## src/rtl/seq_detect_pkg.sv

```systemverilog
// rtl/seq_detect_pkg.sv - shared types, default widths and length clamp for the sequence detector
package seq_detect_pkg;

   localparam int MAXLEN_D = 8;
   localparam int LENW_D   = 4;
   localparam int CNTW_D   = 8;

   typedef enum logic [1:0] {
      IDLE = 2'd0,
      RUN  = 2'd1,
      DONE = 2'd2
   } state_t;

   // Zero length means a single-bit pattern; anything past maxlen is pinned to maxlen.
   function automatic int clamp_len(input int l, input int maxlen);
      if (l == 0)
         return 1;
      else if (l > maxlen)
         return maxlen;
      else
         return l;
   endfunction

endpackage

```

## src/rtl/seq_match_core.sv

```systemverilog
// rtl/seq_match_core.sv - history shift register, saturating fill counter and masked pattern compare
module seq_match_core
   import seq_detect_pkg::*;
#(
   parameter int MAXLEN = MAXLEN_D,
   parameter int LENW   = LENW_D
) (
   input  logic              clk,
   input  logic              reset,
   input  logic              shift,
   input  logic              clear,
   input  logic              flush,
   input  logic              w,
   input  logic [LENW-1:0]   len,
   input  logic [MAXLEN-1:0] pattern,
   output logic              match
);

   logic [MAXLEN-1:0] history;
   logic [MAXLEN-1:0] hist_nx;
   logic [MAXLEN-1:0] mask;
   logic [LENW-1:0]   fill;
   logic [LENW-1:0]   fill_nx;

   // Match is judged on the post-shift view so z can be registered on the sampling edge.
   always_comb begin
      hist_nx = {history[MAXLEN-2:0], w};
      fill_nx = (fill >= len) ? fill : fill + LENW'(1);
      mask    = '0;
      for (int i = 0; i < MAXLEN; i++)
         mask[i] = (i < int'(len));
      match = shift && (fill_nx >= len) && (((hist_nx ^ pattern) & mask) == '0);
   end

   always_ff @(posedge clk) begin
      if (reset || clear) begin
         history <= '0;
         fill    <= '0;
      end else if (shift) begin
         history <= hist_nx;
         fill    <= flush ? '0 : fill_nx;
      end
   end

endmodule

```

## src/rtl/seq_detect_ctrl.sv

```systemverilog
// rtl/seq_detect_ctrl.sv - programmable serial pattern detector with start/abort control and match counting
module seq_detect_ctrl
   import seq_detect_pkg::*;
#(
   parameter int MAXLEN = MAXLEN_D,
   parameter int LENW   = LENW_D,
   parameter int CNTW   = CNTW_D
) (
   input  logic              clk,
   input  logic              reset,
   input  logic              cfg_we,
   input  logic [MAXLEN-1:0] cfg_pattern,
   input  logic [LENW-1:0]   cfg_len,
   input  logic [CNTW-1:0]   cfg_count,
   input  logic              cfg_overlap,
   input  logic              start,
   input  logic              abort,
   input  logic              w,
   input  logic              w_valid,
   output logic              z,
   output logic              busy,
   output logic              done,
   output logic [CNTW-1:0]   match_cnt
);

   state_t            state;
   state_t            state_nx;
   logic [MAXLEN-1:0] pat_q;
   logic [LENW-1:0]   len_q;
   logic [CNTW-1:0]   cnt_q;
   logic              ovl_q;
   logic              cfg_ok;
   logic              start_ok;
   logic              shift;
   logic              match;
   logic              hit_limit;
   logic [CNTW-1:0]   cnt_inc;

   assign cfg_ok    = (state != RUN);
   assign start_ok  = start && cfg_ok && !abort;
   assign shift     = (state == RUN) && w_valid && !abort;
   assign cnt_inc   = (match_cnt == '1) ? match_cnt : match_cnt + CNTW'(1);
   assign hit_limit = match && (cnt_q != '0) && (cnt_inc == cnt_q);

   seq_match_core #(
      .MAXLEN (MAXLEN),
      .LENW   (LENW)
   ) u_core (
      .clk     (clk),
      .reset   (reset),
      .shift   (shift),
      .clear   (start_ok),
      .flush   (match && !ovl_q),
      .w       (w),
      .len     (len_q),
      .pattern (pat_q),
      .match   (match)
   );

   always_ff @(posedge clk) begin
      if (reset)
         state <= IDLE;
      else
         state <= state_nx;
   end

   // abort outranks start and any match on the same edge
   always_comb begin
      state_nx = state;
      if (abort)
         state_nx = IDLE;
      else begin
         case (state)
            IDLE:    if (start) state_nx = RUN;
            RUN:     if (hit_limit) state_nx = DONE;
            DONE:    if (start) state_nx = RUN;
            default: state_nx = IDLE;
         endcase
      end
   end

   always_comb begin
      busy = (state == RUN);
      done = (state == DONE);
   end

   always_ff @(posedge clk) begin
      if (reset) begin
         pat_q     <= '0;
         len_q     <= LENW'(1);
         cnt_q     <= '0;
         ovl_q     <= 1'b0;
         match_cnt <= '0;
         z         <= 1'b0;
      end else begin
         if (cfg_we && cfg_ok) begin
            pat_q <= cfg_pattern;
            len_q <= LENW'(clamp_len(int'(cfg_len), MAXLEN));
            cnt_q <= cfg_count;
            ovl_q <= cfg_overlap;
         end
         if (start_ok)
            match_cnt <= '0;
         else if (match)
            match_cnt <= cnt_inc;
         z <= match;
      end
   end

endmodule

```

## config.mk

```make
export PLATFORM = asap7
export DESIGN_NAME = seq_detect_ctrl
export DESIGN_NICKNAME = d
export VERILOG_FILES = /design/src/rtl/seq_detect_pkg.sv /design/src/rtl/seq_match_core.sv /design/src/rtl/seq_detect_ctrl.sv
export SDC_FILE = /design/constraint.sdc
export NUM_CORES = 1
export LEC_CHECK = 0
export ABC_AREA = 1
export BUFFER_PORTS_ARGS = -buffer_cell BUFx4_ASAP7_75t_R
export CORE_ASPECT_RATIO = 0.6
export CORE_MARGIN = 2
export CORE_UTILIZATION = 59
export CORNER = WC
export DETAILED_ROUTE_END_ITERATION = 7
export PLACE_DENSITY = 0.88
export SLEW_MARGIN = 40
export SYNTH_ARGS = -nofsm -noshare
export SYNTH_HDL_FRONTEND = slang
export SYNTH_SLANG_ARGS = --single-unit
```

## constraint.sdc

```tcl
# times in ps, capacitances in fF
create_clock -name clk -period 575 [get_ports clk]
set_input_delay 86.25 -clock clk [delete_from_list [all_inputs] [get_ports clk]]
set_output_delay 86.25 -clock clk [all_outputs]
set_load 2 [all_outputs]
```

# --- Yosys cells after proc, flatten, opt, wreduce, memory -nomap -nowiden ---
# Cells that the tools add are included.
word_totals:
  reg_bits: 43
  word_cells: 60
classes:
  addsub: 2
  order_cmp: 11
  n_eq_ne: 7
  n_mux: 8
  bitwise_logic: 2
  n_reduce_logical: 21
ops:
  columns: ["cell", "count"]
  rows:
  - ["< comparator 3 x 4 -> 1 bit (first input constant)", 4]
  - ["two-way mux 4 bit", 4]
  - ["logical AND 1 bit", 10]
  - ["adder 8 x 1 -> 8 bit (second input constant)", 1]
  - ["bitwise AND 8 bit", 1]
  - ["equality test 8 bit", 1]
  - ["equality test 8 bit (second input constant)", 1]
  - ["greater-or-equal comparator 4 bit", 2]
  - ["zero test 8 bit", 1]
  - ["< comparator 1 x 4 -> 1 bit (first input constant)", 2]
  - ["< comparator 2 x 4 -> 1 bit (first input constant)", 2]
  - ["two-way mux 8 bit", 1]
  - ["nonzero test 8 bit", 1]
  - ["bitwise XOR 8 bit", 1]
  - ["inequality test 2 x 1 -> 1 bit (second input constant)", 3]
  - ["OR reduction 2 bit", 3]
  - ["adder 4 x 1 -> 4 bit (second input constant)", 1]
  - ["greater-than comparator 4 bit (second input constant)", 1]
  - ["zero test 4 bit", 1]
  - ["two-way mux 2 bit", 2]
  - ["case mux 2 bit (2 select lines)", 1]
  - ["equality test 2 x 1 -> 1 bit (second input constant)", 1]
  - ["equality test 2 bit (second input constant)", 1]
  - ["zero test 1 bit", 2]
  - ["other kinds (3)", 3]

# --- Longest topological paths before layout ---
# Gate-level depths: netlist (run 1).
logic_depth:
  depth_word: 9
  mapped_depth: 15

# --- Modules after synthesis ---
# A second synthesis (run 1) with hierarchy kept.
hier_totals:
  cells_unflattened: 350
  area_unflattened_um2: 41.918
modules_own_cells:
  columns: ["mod", "n_inst", "cells_per_inst", "area_per_inst_um2", "seq_area_each_um2"]
  rows:
  - ["seq_detect_ctrl", 1, 213, 26.215, 9.331]
  - ["seq_match_core", 1, 137, 15.703, 3.208]

# --- Least setup slack after synthesis (run 1) ---
# OpenSTA, ideal clock, no wires.
synth_path:
  path_kind: "reg-to-reg"
  start: "register u_core.fill[0]"
  end: "register state[0]"
  setup_time_ps: 30.0
  t_arrival_ps: 471.0
  slack_ps: 74.0
  stages_incl_launch_ff: 13
  synth_period_minus_slack_ps: 501.0
  cell_sequence: "DFFHQNx1 > INVx1 > NOR2x1 > OAI21x1 > AOI21x1 > NOR2x1 > NOR2x1 > AOI21x1 > OAI21x1 > NAND2x2 > BUFx6f > OAI21x1 > AOI21x1"
synth_via:
  elab_chain_cells: 9
  elab_cells_between_ends: 10
  classes_between: "1 x add/sub; 2 x order compare; 1 x eq/ne; 1 x mux; 5 x reduce/logical"
synth_lines:
  columns: ["item", "line", "rtl"]
  rows:
  - ["start, declared", "seq_match_core.sv:22", "logic [LENW-1:0] fill;"]
  - ["start signal, assigned", "seq_match_core.sv:41", "fill <= flush ? '0 : fill_nx;"]
  - ["adder 4 x 1 -> 4 bit or greater-or-equal comparator 4 bit (tied branches)", "seq_match_core.sv:28", "fill_nx = (fill >= len) ? fill : fill + LENW'(1);"]
  - ["two-way mux 4 bit (*)", "seq_match_core.sv:28", null]
  - ["greater-or-equal comparator 4 bit (*)", "seq_match_core.sv:32", "match = shift && (fill_nx >= len) && (((hist_nx ^ pattern) & mask) == '0);"]
  - ["logical AND 1 bit (*) (2 in series)", "seq_match_core.sv:32", null]
  - ["logical AND 1 bit (*) (2 in series)", "seq_detect_ctrl.sv:43", "assign hit_limit = match && (cnt_q != '0) && (cnt_inc == cnt_q);"]
  - ["inequality test 2 x 1 -> 1 bit (no source line) (*)", null, null]
  - ["AND reduction 2 bit (no source line) (*)", null, null]
  - ["end signal, assigned", "seq_detect_ctrl.sv:64", "state <= state_nx;"]
  - ["end, declared", "seq_detect_ctrl.sv:26", "state_t state;"]
# Mark *: on every way between the ends. The rest lies on a longest branch, timed or not.
# A chain may end at the register's enable or synchronous reset.

# --- Worst setup path in the final report (run 1) ---
layout_path:
  start: "register len_q[3]"
  end: "register match_cnt[7]"
layout_via:
  elab_chain_cells: 5
  elab_cells_between_ends: 15
  classes_between: "10 x order compare; 1 x mux; 1 x bitwise; 3 x reduce/logical"
layout_lines:
  columns: ["item", "line", "rtl"]
  rows:
  - ["start, declared", "seq_detect_ctrl.sv:29", "logic [LENW-1:0] len_q;"]
  - ["start signal, assigned", "seq_detect_ctrl.sv:98", "len_q <= LENW'(clamp_len(int'(cfg_len), MAXLEN));"]
  - ["greater-or-equal comparator 4 bit", "seq_match_core.sv:28", null]
  - ["two-way mux 4 bit", "seq_match_core.sv:28", null]
  - ["greater-or-equal comparator 4 bit", "seq_match_core.sv:32", null]
  - ["logical AND 1 bit", "seq_match_core.sv:32", null]
  - ["logical AND 1 bit (*)", "seq_match_core.sv:32", null]
  - ["end signal, assigned", "seq_detect_ctrl.sv:105", "match_cnt <= cnt_inc;"]
  - ["end, declared", "seq_detect_ctrl.sv:23", "output logic [CNTW-1:0] match_cnt"]
# Marked as above.

==> out/metrics.yaml, run 1 <==
status: "complete, no violations"
slowest_delay_ps: 116
drive_gt1_share_pct: 35.8
vias: 2678
crit_slowest_cell: "DFFHQNx1"
die_w_um: 14.6
synthDistinctLibCells: 29
start_kind: "register"
grt_use_total_pct: 6.09
ys.flop_type: "DFFHQNx1"
finalHoldViolCount: 0
ios: 39
dieArea_um2: 151
ys_top_cells_by_count: "DFFHQNx1, NAND2x1, INVx1"
die_y_um: 10.4
place.gp.congestion: 0.550
wirelength_um: 730
numPortBuffers: 38
cts-buffers-inserted: 5
path_cells: "INVx3 -> NOR2x1 -> INVx1 -> OAI21x1 -> AOI21x1 -> NOR2x1 -> OAI21x1 -> AOI21x1 -> NOR2x2 -> NAND2x2 -> BUFx3 -> NAND2x1 -> AND3x1"
comb_power_share_pct: 21.2
synth.avg_cell_area_um2: 0.124
seqCellArea_um2: 12.5
path_clk_slew_ps: 69
finalCriticalPeriod_ps: 548
syn_to_final_growth_pct: 11.8
grt.overflow.total: 0
slew_violations: 0
cts.sinks: 43
worstSkewPairLatency_ps: 86
dp_cells: 387
switching_share_pct: 28.6
rows: 22
reg2regPathDepth: 13
fin_skew_ps: 10.9
setup_violations: 0
cts_buffer_depth: 2
relSlewSlack_pct: 61.7
ys_top_cells_by_area: "DFFHQNx1, NAND2x1, AOI21x1"
ys_warn_count: 1
busiest_layer: "M2"
hpwlAfterDp_um: 591
hold_path.class: "primary input to register"
grt_pass1_wl_mm: 1.22
ys_seq_area_share_pct: 31.5
reg2reg_from: "len_q[3]$_SDFFE_PP0P_"
cp-startpoint: "len_q[3]$_SDFFE_PP0P_"
hold_buffers: 0
htree_levels: 2
path_max_fanout: 10
ir_worst_vdd_uv: 1940
p_seq_share_pct: 52.1
synth_area_um2: 39.8
critPathArrivalTime_ps: 610
wire_per_inst_um: 1.84
fill_cells: 327
critPathRequiredTime_ps: 637
post-route-drc-count: 0
synth.most_common_cell: "DFFHQNx1"
p_int_w: 0.000103
use_m2_pct: 16.0
fin_setup_tns_ps: 0
ys_ff_latch: 43
initial_core_util_pct: 63.6
first_global_vias: 2446
cts_tree: "done"
rsz0062_at_grt: "no"
worst-r2r-setup-slack_ps: 27
synthDominantCellAreaShare_pct: 31.5
placed_area_um2: 43.7
antenna_cells: 0
postSynthCellCount: 321
grt_start_max_net_pins: 26
root_buffer: "BUFx2"
powerDensity_nw_per_um2: 3260
final-instance-count-excl-fill: 396
final_nets: 379
endpoint: "match_cnt[7]$_SDFFE_PP0P_"
worst_pin_slew_ps: 123
cellLeakagePower_nw: 570
multiInputGateArea_um2: 23.4
syn_nets: 349
max_freq_mhz: 1820
fin_area_um2: 44.5
use_m3_pct: 9.86
use_m4_pct: 2.66
crit_type: "register to register"
viasPerCell: 6.76
ys_async_sr_fraction_pct: 0
fin_crit_sh_pct: 95.4
synth_top_cell_by_area: "DFFHQNx1"
p_clk_share_pct: 26.7
cap_violations: 0
end_kind: "register"
drt_first_pass_iters: 4
coreArea_um2: 62.5
detail-route-antenna-nets: 0
rr_endpoint: "match_cnt[7]$_SDFFE_PP0P_"
power.switching_w: 0.0000414
fin_util_pct: 71.1
drtIter0Drc: 56
[state kept, by name, indices dropped and copies added, names as in the netlist]
register and count:
cnt_q 8, match_cnt 8, pat_q 8, u_core.history 7, len_q 4, u_core.fill 4
state 2, ovl_q 1, z 1
[power by group through the flow]
stage           clock, W  sequential (W)  combinational [W]
6_report       0.0000387       0.0000755          0.0000307
5_1_grt        0.0000414       0.0000757          0.0000322
4_1_cts        0.0000389       0.0000755          0.0000305
3_5_place_dp           0       0.0000783          0.0000304
3_3_place_gp           0       0.0000783          0.0000302
2_1_floorplan          0       0.0000777          0.0000260
[logic make-up after synthesis]
logic type      synth area share (%)
compound gates                  26.6
xor+xnor                        9.31
flops                           31.5
buf+inv                         9.75
simple gates                    22.8
[through the flow]
| stage | power (W) | hold WS (ps) | worst slack [ps] |
|---|---|---|---|
| finish | 0.000145 | 19.9 | 26.6 |
| global route | 0.000149 | 13.9 | 3.87 |
| CTS | 0.000145 | 18.5 | 20.4 |
| detailed placement | 0.000109 | 85.9 | 36.0 |
| global placement | 0.000108 | 82.7 | 40.7 |
| floorplan | 0.000104 | 80.6 | 74.0 |
[area by class of cell]
class,instances,share of cell area (%)
clock inverter,2,0.393
multi-input combinational,212,52.5
timing repair buffer,49,10.7
sequential,43,28.2
clock buffer,6,1.28
tap,44,2.88
inverter,40,4.06
[how the worst min path moves through the flow]
stage                                   start                        endpoint  slack [ps]  cells after the start
3_3_place_gp   u_core.history[6]$_SDFFE_PP0P_  u_core.history[6]$_SDFFE_PP0P_          83                      1
2_1_floorplan  u_core.history[6]$_SDFFE_PP0P_  u_core.history[6]$_SDFFE_PP0P_          81                      1
4_1_cts                                 reset                    z$_SDFF_PP0_          18                      2
5_1_grt                                 reset                    z$_SDFF_PP0_          14                      2
6_report                                reset                    z$_SDFF_PP0_          20                      2
3_5_place_dp   u_core.history[6]$_SDFFE_PP0P_  u_core.history[6]$_SDFFE_PP0P_          86                      1
[worst max-delay path, delay by kind of cell, from the launching register on]
family          cells  cell delay (ps)
flops               1              116
buf+inv             3               95
compound gates      4              132
simple gates        6              178
[placed cells by master, fill, tap and decap left out]
cell / count
INVx5: 1
NAND2x2: 2
NAND3x1: 4
INVx3: 2
BUFx2: 14
AO21x2: 1
OA21x2: 15
OA211x2: 12
INVx2: 2
OR2x4: 1
XOR2x1: 1
NOR2x2: 2
AND2x2: 10
AOI211x1: 2
AO21x1: 11
AO22x1: 2
BUFx10: 1
NAND2x1: 39
XNOR2x2: 4
INVx1: 37
DFFHQNx1: 43
XOR2x2: 18
NOR3x1: 3
BUFx5: 1
OR3x1: 1
OAI21x1: 23
OR2x2: 1
AO221x1: 1
BUFx4: 38
NOR2x1: 26
BUFx3: 1
AND3x1: 6
AOI21x1: 27
[per-layer routing]
| metal | routed length (µm) | up-vias |
|---|---|---|
| M1 | - | 1081 |
| M2 | 325 | 1416 |
| M3 | 294 | 156 |
| M7 | 0 | - |
| M6 | 0 | 0 |
| M4 | 87 | 25 |
| M5 | 24 | 0 |
[repair_timing]
item                       4_1_cts  5_1_grt
setup buffers                    0        1
setup endpoints to repair        0        5
gates resized for setup          0        0
Power figures use the tool's default switching activity.
==> run 2: changes to the inputs <==
Settings changed: ABC_AREA 1 to default, RECOVER_POWER from default to 50, SKIP_LAST_GASP from default to 1.
==> run 2 against run 1 <==
Routed wire length rose by 9.6%. Combinational power down 9.4%. Global-route usage is 0.35 points higher. Sequential share of layout area rose by 0.13 points. Non-clock buffer count up 16. Critical path depth is 3 lower. Count of clock-buffer cells in the layout unchanged. Sequential power about the same. Critical endpoint is now match_cnt[1]$_SDFFE_PP0P_. Area after synthesis grew 0.62%. Register-to-register slack got worse by 13 ps.
==> out/metrics.yaml, run 2 <==
status: "complete, no violations"
cts-buffers-inserted: 5  # unchanged
setup_violations: 0  # unchanged
place.gp.congestion: 0.570  # +3.7%
worstSkewPairLatency_ps: 90  # +4 ps
first_global_vias: 2653  # +8.5%
grt_start_max_net_pins: 21  # -19%
drive_gt1_share_pct: 44.6  # +8.8 points
detail-route-antenna-nets: 0  # unchanged
final_cell_mix: "DFFHQNx1, BUFx4, NAND2x1, OA211x2, INVx1"
coreArea_um2: 65.4  # +4.5%
worst_pin_slew_ps: 154  # +31.8 ps
drt_first_pass_iters: 4  # unchanged
rsz0062_at_grt: "yes"
synth.most_common_cell: "DFFHQNx1"
m4_length_um: 105  # +21%
syn_to_final_growth_pct: 10.6
cap_violations: 0  # unchanged
path_clk_slew_ps: 73  # +3 ps
placed_area_um2: 42.4  # -3.0%
critPathArrivalTime_ps: 629  # +19 ps
postSynthCellCount: 337  # +5.0%
synth_area_um2: 40.0  # +0.62%
ys_top_cells_by_area: "DFFHQNx1, OA211x2, NAND2x1"
rows: 23  # +4.5%
grt.overflow.total: 0  # unchanged
cts_buffer_depth: 2  # unchanged
drt-m2-wl_um: 331  # +1.8%
synthDominantCellAreaShare_pct: 31.3  # -0.20 points
die_w_um: 14.6  # +0.23%
wirelength_um: 800  # +9.6%
synthDistinctLibCells: 37  # +28%
finalCriticalPeriod_ps: 561  # +13.1 ps
slew_violations: 0  # unchanged
hold_buffers: 0  # unchanged
syn_nets: 365  # +4.6%
path_max_fanout: 6  # -4
start_kind: "register"
hold_path.class: "primary input to register"
ys_async_sr_fraction_pct: 0  # unchanged
drtIter0Drc: 92  # +64%
fin_area_um2: 44.3  # -0.46%
ys_warn_count: 1  # unchanged
max_freq_mhz: 1780  # -2.3%
ys_ff_latch: 43  # unchanged
dieArea_um2: 152  # +0.42%
cellLeakagePower_nw: 593  # +4.2%
mostFrequentLayoutCell: "DFFHQNx1"
htree_levels: 2  # unchanged
relSlewSlack_pct: 51.8  # -9.9 points
fin_crit_sh_pct: 97.7  # +2.3 points
end_kind: "register"
ys_seq_area_share_pct: 31.3  # -0.20 points
ios: 39  # unchanged
die_y_um: 10.4  # +0.19%
root_buffer: "BUFx2"
finalHoldViolCount: 0  # unchanged
ys.flop_type: "DFFHQNx1"
initial_core_util_pct: 61.2  # -2.4 points
hpwlAfterDp_um: 610  # +3.1%
grt_pass1_wl_mm: 1.29  # +5.9%
cts_tree: "done"
vias: 2927  # +9.3%
fill_cells: 314  # -4.0%
critPathRequiredTime_ps: 643  # +6 ps
grt_use_total_pct: 6.43  # +0.35 points
m3WireLength_um: 336  # +14%
cts.sinks: 43  # unchanged
ys_top_cells_by_count: "DFFHQNx1, BUFx2, NAND2x1, OA211x2, INVx1"
wire_per_inst_um: 1.98  # +7.2%
post-route-drc-count: 0  # unchanged
fin_skew_ps: 10.2  # -0.670 ps
antenna_cells: 0  # unchanged
reg.largest.list: "cnt_q (8), match_cnt (8), pat_q (8)"
synth.avg_cell_area_um2: 0.119  # -4.2%
viasPerCell: 7.23  # +6.9%
numPortBuffers: 38  # unchanged
crit_type: "register to register"
powerDensity_nw_per_um2: 3440  # +5.6%
ir_worst_vdd_uv: 2770  # +42%
synth_top_cell_by_area: "DFFHQNx1"
final_nets: 386  # +1.8%
fin_setup_tns_ps: 0  # unchanged
-- run 2: cell types whose count changed after synthesis, sizes merged, moves of 6 or more --
cell   before  now
OAI21      23    6
OR3         1   15
OA211      12   36
NOR2       28   12
AOI21      27    3
BUF        26   51
XOR2       19    4
AND4        0    9
AO21       12   18
-- run 2: worst paths after layout --
kind	depth (start not counted)	endpoint	start	slack (ps)
max	10	match_cnt[1]$_SDFFE_PP0P_	len_q[0]$_SDFFE_PP1P_	14
min	2	z$_SDFF_PP0_	reset	23
max reg2reg	10	match_cnt[1]$_SDFFE_PP0P_	len_q[0]$_SDFFE_PP1P_	14
min reg2reg	2	state[0]$_SDFFE_PP0P_	state[0]$_SDFFE_PP0P_	114
-- run 2: kinds of logic (layout without fill, tap and decap cells) --
group / count (synthesis) / count (layout) / share of synthesized area (%)
xor+xnor: 12 / 12 / 4.85
buf+inv: 89 / 111 / 15.0
compound gates: 89 / 89 / 25.0
flops: 43 / 43 / 31.3
simple gates: 104 / 104 / 23.8
-- run 2: stage by stage --
step | utilization [%] | std cells | hold slack [ps] | power [W] | worst slack (ps)
2_1_floorplan | - | 337 | 106 | 0.000101 | 22.0
3_3_place_gp | 64.8 | 389 | 113 | 0.000104 | 25.3
3_5_place_dp | 64.8 | 389 | 115 | 0.000105 | 11.5
4_1_cts | 67.1 | 401 | 20.4 | 0.000151 | 5.55
5_1_grt | 67.7 | 405 | 15.5 | 0.000156 | -1.98
6_report | 67.7 | 405 | 22.9 | 0.000152 | 13.5
-- run 2: layer usage --
metal / up-vias / part of all wire (%) / track usage [%]
M1: 1165 / - / -
M2: 1518 / 41 / 16.4
M3: 219 / 42 / 10.6
M4: 25 / 13 / 2.63
M5: 0 / 3.4 / 1.99
M6: 0 / 0 / 0
M7: - / 0 / 0
-- run 2: layout make-up --
cell class / instances / area (µm²) / share of cell area (%)
Clock inverter: 2 / 0.394 / 0.889
Clock buffer: 6 / 0.802 / 1.81
Sequential cell: 43 / 12.5 / 28.3
Multi-Input combinational cell: 205 / 21.5 / 48.5
Inverter: 38 / 1.71 / 3.85
Timing Repair Buffer: 65 / 6.01 / 13.6
Tap cell: 46 / 1.34 / 3.03
-- run 2: power breakdown --
part            total, W  leakage (nW)  internal, W  switching [W]
sequential     0.0000754           115    0.0000728     0.00000257
combinational  0.0000278           461    0.0000159      0.0000115
clock          0.0000491          17.6    0.0000225      0.0000265
total           0.000152           593     0.000111      0.0000405
-- run 2: what timing repair did --
item	in CTS	in global routing
pin swaps	1	1
setup buffers	4	2
cloned	0	0
resized for setup	0	1
setup endpoints to repair	3	3
-- run 2: worst max-delay path, stage by stage, from the launching register on --
cell and delay, ps:
DFFHQNx1 101, INVx2 22, OA211x2 58, OR5x1 92, BUFx3 44, NAND2x1 18, OA211x2 45, OAI21x1 40
BUFx2 57, OAI21x1 21, AND3x1 40
==> run 3: changes to the inputs <==
Settings changed: BUFFER_PORTS_ARGS -buffer_cell BUFx4_ASAP7_75t_R to -buffer_cell BUFx2_ASAP7_75t_R.
Clock period 575 ps to 540 ps, I/O delays scaled along.
==> run 3 against run 2 <==
The run now ends with negative setup slack unresolved. Via count is 1.8% higher. Combinational power about the same. First-iteration DRC count up 2.2%.
==> out/metrics.yaml, run 3 (synthesis results as in run 2) <==
detail-route-antenna-nets: 0  # unchanged
holdWs_ps: 27.0  # +4.11 ps
cellLeakagePower_nw: 541  # -8.8%
placed_area_um2: 41.5  # -2.0%
wirelength_um: 812  # +1.5%
status: "finished with violations"
vias: 2979  # +1.8%
antenna_cells: 0  # unchanged
holdCritStartpoint: "reset"
cts-buffers-inserted: 5  # unchanged
worst_pin_slew_ps: 164  # +9.68 ps
dp_cells: 391  # +0.51%
ios: 39  # unchanged
max_freq_mhz: 1830  # +2.9%
rsz0062_at_grt: "yes"
cap_violations: 0  # unchanged
rows: 23  # unchanged
grt_use_total_pct: 6.38  # -0.054 points
seqCellArea_um2: 12.5  # unchanged
multiInputGateArea_um2: 21.5  # unchanged
first_global_vias: 2623  # -1.1%
cts.sinks: 43  # unchanged
die_y_um: 10.4  # unchanged
pre_cts_slack_ps: 12.8  # +1.27 ps
end_kind: "register"
cts_tree: "done"
holdPathEnd: "len_q[1]$_SDFFE_PP0P_"
final_nets: 383  # -0.78%
path_max_fanout: 10  # +4
critPathArrivalTime_ps: 632  # +3 ps
place.gp.congestion: 0.572  # +0.25%
critPathRequiredTime_ps: 626  # -16 ps
worst-r2r-setup-slack_ps: -6  # -19 ps
drive_gt1_share_pct: 44.1  # -0.47 points
root_buffer: "BUFx2"
fin_skew_ps: 8.77  # -1.47 ps
crit_type: "register to register"
grt_pass1_wl_mm: 1.28  # -0.47%
fin_area_um2: 42.4  # -4.2%
setup_violations: 4  # +4
initial_core_util_pct: 61.2  # unchanged
ir_worst_vdd_uv: 2320  # -16%
reg.largest.list: "cnt_q (8), match_cnt (8), pat_q (8)"
syn_to_final_growth_pct: 5.94
fin_crit_sh_pct: 101  # +3.4 points
worstSkewPairLatency_ps: 86  # -4 ps
relSlewSlack_pct: 48.8  # -3.0 points
rr_endpoint: "match_cnt[2]$_SDFFE_PP0P_"
mostFrequentLayoutCell: "BUFx2"
hold_path.class: "primary input to register"
grt.overflow.total: 0  # unchanged
reg2regPathDepth: 9  # -1
path_clk_slew_ps: 69  # -4 ps
holdPathStages: 2  # unchanged
setup_ws_ps: -5.89  # -19.4 ps
numPortBuffers: 38  # unchanged
htree_levels: 2  # unchanged
finalCriticalPeriod_ps: 546  # -15.6 ps
start_kind: "register"
post-route-drc-count: 0  # unchanged
slew_violations: 0  # unchanged
coreArea_um2: 65.4  # unchanged
final_cell_mix: "BUFx2, DFFHQNx1, NAND2x1, OA211x2, INVx1"
reg2reg_from: "len_q[0]$_SDFFE_PP1P_"
fill_cells: 345  # +9.9%
wire_per_inst_um: 2.02  # +2.3%
die_w_um: 14.6  # unchanged
cts_buffer_depth: 2  # unchanged
drt_first_pass_iters: 4  # unchanged
hold_buffers: 0  # unchanged
powerDensity_nw_per_um2: 3460  # +0.59%
hpwlAfterDp_um: 630  # +3.2%
dieArea_um2: 152  # unchanged
final-instance-count-excl-fill: 402  # -0.74%
finalHoldViolCount: 0  # unchanged
fin_util_pct: 64.8  # -2.9 points
drtIter0Drc: 94  # +2.2%
viasPerCell: 7.41  # +2.5%
grt_start_max_net_pins: 21  # unchanged
violations: "negative setup slack"
==> run 3: changes by cell type in the layout (fill, tap and decap cells not counted), sizes merged <==
| cell | delta |
|---|---|
| BUF | -3 |
| CKINVDC | -1 |
| INV | +1 |
==> run 3: stage by stage <==
step                      setup TNS (ps)  power (W)
final                              -12.2   0.000147
after global routing               -65.3   0.000150
after CTS                         -0.902   0.000146
after detailed placement               0   0.000110
after global placement                 0   0.000110
after floorplan                    -7.55   0.000108
==> run 3: critical path, cell delays in order, from the launching register on <==
cell	delay, ps
DFFHQNx1	99
INVx2	22
OA211x2	56
OR5x1	102
AO32x1	61
AOI211x1	31
OAI21x1	30
BUFx6f	41
OR3x1	48
OA211x2	56
==> run 3: routing by layer <==
metal | GRT usage [%] | vias up | wire (µm)
M1 | - | 1158 | -
M2 | 16.3 | 1545 | 334
M3 | 10.5 | 249 | 339
M4 | 2.87 | 27 | 114
M5 | 1.67 | 0 | 23
M6 | 0 | 0 | 0
M7 | 0 | - | 0
==> run 3: worst max-delay path by stage <==
stage                                    from                        end  slack (ps)  cells past startpoint
global placement        len_q[3]$_SDFFE_PP0P_  match_cnt[6]$_SDFFE_PP0P_          30                      9
global route            len_q[0]$_SDFFE_PP1P_  match_cnt[2]$_SDFFE_PP0P_         -15                      9
CTS                     len_q[3]$_SDFFE_PP0P_  match_cnt[6]$_SDFFE_PP0P_        -0.9                      9
finish                  len_q[0]$_SDFFE_PP1P_  match_cnt[2]$_SDFFE_PP0P_          -6                      9
detailed placement      len_q[3]$_SDFFE_PP0P_  match_cnt[6]$_SDFFE_PP0P_          13                      9
floorplan           match_cnt[3]$_SDFFE_PP0P_      state[1]$_SDFFE_PP0P_          -5                     10
==> run 3: area by class of cell <==
type,count,area share (%)
clock inverters,2,0.447
repair buffers,62,11.0
multi-input cells,205,50.7
well taps,46,3.16
clock buffers,6,1.13
inverters,38,4.02
flip-flops and latches,43,29.6
==> run 3: power by group <==
part	switching (W)	leakage [nW]	internal (W)	total (W)
Combinational	0.0000121	416	0.0000150	0.0000275
Clock	0.0000269	9.78	0.0000120	0.0000389
Sequential	0.00000272	115	0.0000774	0.0000803
==> run 3: repair_timing <==
item                                    4_1_cts  5_1_grt
setup buffers                                 0        1
pin swaps                                     0        1
gates resized for setup                       0        1
endpoints found under the setup margin        1        7
